**config.mk**
```make
export PLATFORM = ihp-sg13g2
export DESIGN_NAME = calculator_top
export DESIGN_NICKNAME = d
export VERILOG_FILES = /design/src/rtl/calculator_top.sv
export SDC_FILE = /design/constraint.sdc
export NUM_CORES = 1
export LEC_CHECK = 0
export ABC_AREA = 1
export BUFFER_PORTS_ARGS = -buffer_cell sg13g2_buf_4
export CAP_MARGIN = 40
export CORE_MARGIN = 35
export CORE_UTILIZATION = 65
export DETAILED_ROUTE_END_ITERATION = 8
export PLACE_DENSITY = 0.82
export SETUP_SLACK_MARGIN = 0.4
export SYNTH_ARGS = -nofsm -noshare
export SYNTH_HDL_FRONTEND = slang
export SYNTH_SLANG_ARGS = --single-unit
```
**constraint.sdc**
```tcl
create_clock -name clk -period 4.8 [get_ports clk]
set_input_delay 0.24 -clock clk [delete_from_list [all_inputs] [get_ports clk]]
set_output_delay 0.24 -clock clk [all_outputs]
set_load 0.05 [all_outputs]
```
**src/rtl/calculator_top.sv**
```systemverilog
// 16-bit signed four-function keypad calculator: keypad scan/debounce/decode plus operand/operator sequencer.
// Optional macro DIVIDE_KEY_EN enables key 15 as signed divide; otherwise key 15 is acknowledged and ignored.

module input_ctrl #(
  parameter int unsigned SCAN_DWELL      = 16,
  parameter int unsigned DEBOUNCE_CYCLES = 2
) (
  input  logic       clk,
  input  logic       nRST,
  input  logic [3:0] RowIn,
  output logic [3:0] ColOut,
  output logic       o_key_valid,
  output logic [3:0] o_key
);
  localparam int unsigned DW = $clog2(SCAN_DWELL + 1);
  localparam int unsigned CW = $clog2(DEBOUNCE_CYCLES + 1);

  typedef enum logic [1:0] {SCAN = 2'd0, DEBOUNCE = 2'd1, DECODE = 2'd2, HOLD = 2'd3} state_t;

  state_t        state;
  logic [DW-1:0] r_dwell;
  logic [CW-1:0] r_cnt;
  logic [3:0]    r_row;
  logic [1:0]    w_col_idx;
  logic [1:0]    w_row_idx;

  always_comb begin
    w_col_idx = 2'd0;
    unique case (ColOut)
      4'b1101: w_col_idx = 2'd1;
      4'b1011: w_col_idx = 2'd2;
      4'b0111: w_col_idx = 2'd3;
      default: w_col_idx = 2'd0;
    endcase
  end

  // Lowest-numbered active row wins when several rows read low.
  always_comb begin
    w_row_idx = 2'd3;
    if      (!r_row[0]) w_row_idx = 2'd0;
    else if (!r_row[1]) w_row_idx = 2'd1;
    else if (!r_row[2]) w_row_idx = 2'd2;
  end

  always_ff @(posedge clk or negedge nRST) begin
    if (!nRST) begin
      state       <= SCAN;
      ColOut      <= 4'b1110;
      r_dwell     <= '0;
      r_cnt       <= '0;
      r_row       <= '1;
      o_key_valid <= 1'b0;
      o_key       <= '0;
    end else begin
      unique case (state)
        SCAN: begin
          if (RowIn != 4'b1111) begin
            r_row <= RowIn;
            r_cnt <= '0;
            state <= DEBOUNCE;
          end else if (r_dwell == DW'(SCAN_DWELL - 1)) begin
            r_dwell <= '0;
            ColOut  <= {ColOut[2:0], ColOut[3]};
          end else begin
            r_dwell <= r_dwell + 1'b1;
          end
        end
        DEBOUNCE: begin
          if (RowIn == 4'b1111 || RowIn != r_row) begin
            r_dwell <= '0;
            state   <= SCAN;
          end else if (r_cnt == CW'(DEBOUNCE_CYCLES - 1)) begin
            state <= DECODE;
          end else begin
            r_cnt <= r_cnt + 1'b1;
          end
        end
        DECODE: begin
          o_key       <= {w_row_idx, w_col_idx};
          o_key_valid <= 1'b1;
          r_cnt       <= '0;
          state       <= HOLD;
        end
        HOLD: begin
          if (RowIn == 4'b1111) begin
            if (r_cnt == CW'(DEBOUNCE_CYCLES - 1)) begin
              o_key_valid <= 1'b0;
              r_dwell     <= '0;
              state       <= SCAN;
            end else begin
              r_cnt <= r_cnt + 1'b1;
            end
          end else begin
            r_cnt <= '0;
          end
        end
        default: state <= SCAN;
      endcase
    end
  end
endmodule

module gencon (
  input  logic        clk,
  input  logic        nRST,
  input  logic        i_key_valid,
  input  logic [3:0]  i_key,
  output logic [15:0] o_display,
  output logic        o_complete
);
  typedef enum logic [2:0] {OP_NONE, OP_ADD, OP_SUB, OP_MUL, OP_DIV} op_t;

  logic        key_read;
  logic [15:0] r_a;
  logic [15:0] r_b;
  op_t         r_op;
  logic        r_on_b;
  logic        r_b_ent;

  logic        w_is_digit;
  logic [3:0]  w_digit;
  logic        w_is_op;
  op_t         w_new_op;
  logic [15:0] w_alu;
  logic [15:0] w_a_next;
  logic [15:0] w_b_next;

  always_comb begin
    w_is_digit = 1'b0;
    w_digit    = 4'd0;
    w_is_op    = 1'b0;
    w_new_op   = OP_NONE;
    if (i_key == 4'd13) begin
      w_is_digit = 1'b1;
    end else if (i_key[3:2] != 2'd3 && i_key[1:0] != 2'd3) begin
      w_is_digit = 1'b1;
      w_digit    = 4'(i_key[3:2] * 2'd3) + 4'(i_key[1:0]) + 4'd1;
    end
    unique case (i_key)
      4'd3:  begin w_is_op = 1'b1; w_new_op = OP_ADD; end
      4'd7:  begin w_is_op = 1'b1; w_new_op = OP_SUB; end
      4'd11: begin w_is_op = 1'b1; w_new_op = OP_MUL; end
`ifdef DIVIDE_KEY_EN
      4'd15: begin w_is_op = 1'b1; w_new_op = OP_DIV; end
`endif
      default: ;
    endcase
  end

  always_comb begin
    w_a_next = r_a * 16'd10 + {12'd0, w_digit};
    w_b_next = r_b * 16'd10 + {12'd0, w_digit};
    unique case (r_op)
      OP_ADD:  w_alu = r_a + r_b;
      OP_SUB:  w_alu = r_a - r_b;
      OP_MUL:  w_alu = r_a * r_b;
`ifdef DIVIDE_KEY_EN
      OP_DIV:  w_alu = (r_b == '0) ? '0 : 16'($signed(r_a) / $signed(r_b));
`endif
      default: w_alu = r_a;
    endcase
  end

  always_ff @(posedge clk or negedge nRST) begin
    if (!nRST) begin
      key_read   <= 1'b0;
      r_a        <= '0;
      r_b        <= '0;
      r_op       <= OP_NONE;
      r_on_b     <= 1'b0;
      r_b_ent    <= 1'b0;
      o_display  <= '0;
      o_complete <= 1'b0;
    end else if (!i_key_valid) begin
      key_read <= 1'b0;
    end else if (!key_read) begin
      key_read <= 1'b1;
      if (w_is_digit) begin
        if (o_complete) begin
          r_a        <= {12'd0, w_digit};
          r_b        <= '0;
          r_op       <= OP_NONE;
          r_on_b     <= 1'b0;
          r_b_ent    <= 1'b0;
          o_complete <= 1'b0;
          o_display  <= {12'd0, w_digit};
        end else if (r_on_b) begin
          r_b       <= w_b_next;
          r_b_ent   <= 1'b1;
          o_display <= w_b_next;
        end else begin
          r_a       <= w_a_next;
          o_display <= w_a_next;
        end
      end else if (w_is_op) begin
        // After equals the result already lives in A, so only chaining needs evaluation.
        if (o_complete) begin
          o_complete <= 1'b0;
        end else if (r_b_ent && r_op != OP_NONE) begin
          r_a       <= w_alu;
          o_display <= w_alu;
        end
        r_op    <= w_new_op;
        r_b     <= '0;
        r_on_b  <= 1'b1;
        r_b_ent <= 1'b0;
      end else if (i_key == 4'd12) begin
        if (!o_complete) begin
          r_a        <= w_alu;
          o_display  <= w_alu;
          o_complete <= 1'b1;
        end
      end else if (i_key == 4'd14) begin
        r_a        <= '0;
        r_b        <= '0;
        r_op       <= OP_NONE;
        r_on_b     <= 1'b0;
        r_b_ent    <= 1'b0;
        o_display  <= '0;
        o_complete <= 1'b0;
      end
    end
  end
endmodule

module calculator_top #(
  parameter int unsigned SCAN_DWELL      = 16,
  parameter int unsigned DEBOUNCE_CYCLES = 2
) (
  input  logic        clk,
  input  logic        nRST,
  input  logic [3:0]  RowIn,
  output logic [3:0]  ColOut,
  output logic [15:0] display_output,
  output logic        complete
);
  logic       w_key_valid;
  logic [3:0] w_key;

  input_ctrl #(
    .SCAN_DWELL      (SCAN_DWELL),
    .DEBOUNCE_CYCLES (DEBOUNCE_CYCLES)
  ) input_ctrl_inst (
    .clk         (clk),
    .nRST        (nRST),
    .RowIn       (RowIn),
    .ColOut      (ColOut),
    .o_key_valid (w_key_valid),
    .o_key       (w_key)
  );

  gencon gencon_inst (
    .clk         (clk),
    .nRST        (nRST),
    .i_key_valid (w_key_valid),
    .i_key       (w_key),
    .o_display   (display_output),
    .o_complete  (complete)
  );
endmodule

```
==> flow_summary.ini, run 1 <==
[setup_path]
cp.required_ns = 4.97
endpoint_kind = register
r2r-start = gencon_inst.r_a[6]
setup.worst_path.class = register to register
path_max_fanout = 7
slowest_delay_ns = 0.26
r2r-end = gencon_inst.o_display[15]
cp_common_cell = nand2_2
r2r_slack_ns = 1.34
crit_buf_inv = 3
critPathLaunchType = register
arrival_ns = 3.63
crit_path_top_delay_cell = dfrbpq_1
reg2regPathDepth = 28
path_delay_family = XOR/XNOR gates

[run_status]
violations = max-fanout violations
outcome = finished with violations

[pwr]
vdd_drop_max_mv = 8.66
power.leakage_uw = 0.724
powerDensity_mw_per_mm2 = 243
finalPower_uw = 5080

[detailed_routing]
drt-wirelength-per-cell_microns = 21.4
vias = 11500
wirelength_mm = 40.7
drtIter0Drc = 683
wl_metal4_mm = 2.70
drc_errors = 0
viasPerCell = 6.01
metal2_length_mm = 19.8
drtAntennaViolNets = 0
wl_metal3_mm = 18.1
first_pass_iters = 5

[sta]
clock_skew_ns = 0.0144
tns_ns = 0
maxSlewViolCount = 0
slew_headroom_pct = 81.3
finalHoldViolCount = 0
setup_viol = 0
finalCritPeriodShare_pct = 72.0
rsz0062_at_grt = no
min_period_ns = 3.46
drv_fanout = 1
tightest_slew_ns = 0.468
fmax_mhz = 289

[synthesis]
syn_area_per_cell_sq_um = 11.0
yosys.area.top_type = dfrbpq_1
synth.area.top_cells = dfrbpq_1, nand2_1, xnor2_1, xor2_1, inv_1
synth_seq_cells = 76
syn-num-nets = 1888
netlist_area_sq_mm = 0.0206
ys_seq_area_share_pct = 18.1
syn_inst = 1882
yosysWarnings = 1
synth_most_common_cell = nand2_1
yosys.cell_types.count = 34
synthTopCellsByCount = nand2_1, inv_1, nor2_1
synth_top_area_share_pct = 18.1
ys.flop_type = dfrbpq_1

[floorplan]
fp.dieW_microns = 248
ios = 27
chipHeight_microns = 248
start_util_pct = 66.6
dieArea_sq_mm = 0.0616
tap_cells = 0
rows = 46
core_sq_mm = 0.0310

[global_routing]
grt_antenna_before_repair = 0
grt_pass1_vias = 10800
gr-usage-all-layers_pct = 8.65
globalRouteOverflowTotal = 0
grt_max_degree = 17
grt_pass1_wl_mm = 64.8

[cells_and_area]
syn_to_final_growth_pct = 1.44
drive_above_1_share_pct = 6.82
fin_nets = 1910
diodes = 0
final_area_sq_mm = 0.0209

[cts]
cts_tree = done
cts.sinks = 76
path_clk_slew_ns = 0.03
clock_latency_ns = 0.30
numCtsBuffers = 17
cts_buffer_depth = 2
root_buffer = buf_8
cts_setup_buffers = 0
cts-resized-gates = 0
holdBufCountCts = 0
cts.htree.levels = 4

[run]
drv_cap = 0

[hold_path]
worstHoldPathType = input pin to register
worst_hold_path.num_cells = 2
min_to = input_ctrl_inst.r_row[2]
worstHoldStart = RowIn[2]

[placed_design]
placed_cell_area_sq_mm = 0.0201
hpwl_mm = 33.9
port_buffers = 26
place_congestion = 0.487
==> layout make-up <==
class                   count  area (sq um)
clock inverters             4          21.8
clock buffers              17           749
flip-flops and latches     76          3720
multi-input cells        1439         14000
fillers                  1672         10000
inverters                 267          1490
repair buffers            103           936
==> worst max path at each step <==
stage / startpoint / end / slack [ns] / depth (start not counted)
2_1_floorplan: gencon_inst.r_a[1] / gencon_inst.o_display[15] / 2.12 / 23
3_3_place_gp: gencon_inst.r_a[6] / gencon_inst.o_display[15] / 1.47 / 28
3_5_place_dp: gencon_inst.r_a[6] / gencon_inst.o_display[15] / 1.34 / 28
4_1_cts: gencon_inst.r_a[6] / gencon_inst.o_display[15] / 1.34 / 28
5_1_grt: gencon_inst.r_a[6] / gencon_inst.o_display[15] / 0.93 / 28
6_report: gencon_inst.r_a[6] / gencon_inst.o_display[15] / 1.34 / 28
==> logic make-up (layout without fill, tap and decap cells) <==
logic type | count (synthesis) | in the layout | synth area share, %
DFF | 76 | 76 | 18.1
buffers and inverters | 367 | 391 | 14.1
and+or+nand+nor | 888 | 888 | 35.3
muxes | 1 | 1 | 0.0880
AOI/OAI and AO/OA | 280 | 280 | 13.4
xor gates and xnor gates | 270 | 270 | 19.0
==> placed cells by master (no fill, tap or decap), drive strengths merged, types with 23 or more instances in the layout <==
master,Yosys,routed
inv,267,271
xor2,119,119
buf,100,120
o21ai,90,90
nand2b,58,58
dfrbpq,76,76
nand2,430,430
nor2b,23,23
xnor2,151,151
and2,25,25
nor2,166,166
a21oi,114,114
nand3,142,142
a22oi,51,51
==> flip-flops by register name (all words and copies together), names as in the netlist, 4 cells and up <==
name	flops
gencon_inst.o_display	16
input_ctrl_inst.o_key	4
input_ctrl_inst.r_row	4
gencon_inst.r_a	16
input_ctrl_inst.r_dwell	5
gencon_inst.r_b	16
input_ctrl_inst.ColOut	4
==> stage by stage <==
| stage | worst slack [ns] | cells | util [%] | hold slack, ns |
|---|---|---|---|---|
| final | 1.34 | 1906 | 67.6 | 0.0995 |
| after global routing | 0.934 | 1906 | 67.6 | 0.0763 |
| after CTS | 1.34 | 1906 | 67.6 | 0.0752 |
| after detailed placement | 1.34 | 1885 | 65.1 | 0.225 |
| after global placement | 1.47 | 1885 | 65.1 | 0.231 |
| after floorplan | 2.12 | 1882 | - | 0.203 |
==> power by group <==
part | internal [uW] | switching (uW)
logic | 1150 | 1900
clock network | 501 | 215
registers | 1160 | 146
==> layer usage <==
layer | share of wire [%] | global-route usage [%] | up-vias
Metal2 | 49 | 20.9 | 5053
Metal1 | - | - | 5981
Metal3 | 44 | 14.2 | 405
Metal5 | 0.26 | 0 | -
Metal4 | 6.6 | 0.139 | 11
Note: power is estimated with default switching activity, not from simulation.
==> inputs of run 2 (changes only) <==
Settings changed: CORE_UTILIZATION 65 to 60, PLACE_DENSITY 0.82 to 0.8.
Clock period 4.8 ns to 2.9 ns, I/O delays scaled along.
==> run 2 against run 1 <==
The run ends with max-fanout violations, negative setup slack unresolved; utilization rose by 4.1 points; setup slack got worse by 1.6 ns; final cell count rose by 17%; critical endpoint unchanged.
==> flow_summary.ini, run 2 (synthesis results as in run 1) <==
[run_status]
outcome = finished with violations
violations = max-fanout violations, negative setup slack

[floorplan]
core_sq_mm = 0.0336
dieArea_sq_mm = 0.0652
tap_cells = 0
ios = 27
chipHeight_microns = 255
fp.dieW_microns = 255
rows = 48
start_util_pct = 61.3

[cells_and_area]
syn_to_final_growth_pct = 16.9
drive_above_1_share_pct = 13.4
largestRegisters = gencon_inst.o_display x16, gencon_inst.r_a x16, gencon_inst.r_b x16
fin_nets = 2216
final_area_sq_mm = 0.0241
final_cell_mix = buf_1, nand2_1, inv_1, xnor2_1, nand3_1
diodes = 0
final_common_cell = buf_1

[detailed_routing]
drc_errors = 0
first_pass_iters = 5
vias = 13300
wirelength_mm = 48.7
drtIter0Drc = 1125
wl_metal3_mm = 19.9
viasPerCell = 5.99
metal2_length_mm = 24.0
topRoutingLayerUsed = Metal5
drtAntennaViolNets = 0
wl_metal4_mm = 4.73
drt-wirelength-per-cell_microns = 21.9

[sta]
maxSlewViolCount = 0
tns_ns = -1.46
min_period_ns = 3.12
tightest_slew_ns = 0.397
drv_fanout = 1
rsz0062_at_grt = yes
finalHoldViolCount = 0
clock_skew_ns = 0.00502
finalCritPeriodShare_pct = 108
fmax_mhz = 321
slew_headroom_pct = 84.2
setup_viol = 11
setup_slack_ns = -0.220

[cts]
clock_latency_ns = 0.30
numCtsBuffers = 17
path_clk_slew_ns = 0.03
cts_tree = done
root_buffer = buf_8
cts_buffer_depth = 2
cts.sinks = 76
cts.htree.levels = 4

[setup_path]
setup.worst_path.class = register to register
r2r_slack_ns = -0.22
arrival_ns = 3.30
reg2regPathDepth = 24
path_max_fanout = 7
critPathLaunchType = register
cp.required_ns = 3.08
endpoint_kind = register
r2r-end = gencon_inst.o_display[15]
r2r-start = gencon_inst.r_a[3]

[pwr]
vdd_drop_max_mv = 14.0
powerDensity_mw_per_mm2 = 387
finalPower_uw = 9330
power.leakage_uw = 0.753

[placed_design]
port_buffers = 26
place_congestion = 0.501
placed_cell_area_sq_mm = 0.0209
hpwl_mm = 35.3

[global_routing]
grt_max_degree = 17
gr-usage-all-layers_pct = 9.06
grt_pass1_wl_mm = 72.5
globalRouteOverflowTotal = 0
grt_antenna_before_repair = 0
grt_pass1_vias = 11900

[run]
drv_cap = 0

[hold_path]
worstHoldPathType = input pin to asynchronous set/reset pin
-- run 2: cell count changes in the layout (fill, tap and decap cells not counted), sizes merged --
| cell | change |
|---|---|
| dlygate4sd3 | +3 |
| buf | +314 |
-- run 2: worst max-delay path, stage by stage (launching register included) --
cell	delay, ns
dfrbpq_2	0.23
buf_1	0.11
nand2_2	0.08
xnor2_1	0.14
xnor2_1	0.18
xnor2_1	0.15
xnor2_1	0.12
xor2_1	0.19
xor2_1	0.19
nand2_1	0.08
o21ai_1	0.07
xor2_1	0.17
xor2_1	0.16
xor2_1	0.17
buf_1	0.12
a21o_1	0.12
nor2b_1	0.14
nor2_1	0.06
nand2_2	0.05
nand2_2	0.05
nand2_2	0.03
nand3_1	0.16
nand2_2	0.06
nand2_2	0.08
a21oi_2	0.07
-- run 2: power breakdown --
part	total, uW	switching (uW)	internal (uW)
clock	1260	389	872
sequential	2200	261	1940
combinational	5870	3420	2450
total	9330	4070	5260
-- run 2: timing repair --
action | in CTS | in global routing
setup buffers | 118 | 103
setup endpoints to repair | 20 | 30
hold buffers | 3 | 0
hold endpoints to repair | 3 | 0
pin swaps | 68 | 113
gates resized for setup | 58 | 94
-- run 2: cell type report --
class,count,area (sq um)
multi-input cells,1439,14400
fillers,1629,9520
flip-flops and latches,76,3760
repair buffers,409,3630
inverters,267,1500
clock buffers,28,829
clock inverters,4,21.8
-- run 2: worst max-delay path by stage --
stage / startpoint / endpoint / slack [ns]
after floorplan: gencon_inst.r_a[3] / gencon_inst.o_display[15] / 0.25
after global placement: gencon_inst.r_a[6] / gencon_inst.r_a[15] / -0.04
after detailed placement: gencon_inst.r_a[6] / gencon_inst.r_a[14] / -0.13
after CTS: gencon_inst.r_a[2] / gencon_inst.r_a[14] / 0.006
after global routing: gencon_inst.r_a[3] / gencon_inst.o_display[15] / -0.49
final: gencon_inst.r_a[3] / gencon_inst.o_display[15] / -0.22
-- run 2: per-stage QoR --
stage	hold slack (ns)	worst slack (ns)	util [%]	instances
2_1_floorplan	0.203	0.252	-	1882
3_3_place_gp	0.229	-0.0374	62.3	1967
3_5_place_dp	0.232	-0.126	62.3	1967
4_1_cts	0.0586	0.00596	68.2	2120
5_1_grt	0.0543	-0.491	71.7	2223
6_report	0.0757	-0.220	71.7	2223
-- run 2: layer usage --
metal   track usage [%]  up-vias
Metal5                0        -
Metal4            0.490        6
Metal3             13.9      740
Metal2             22.8     5976
Metal1                -     6598
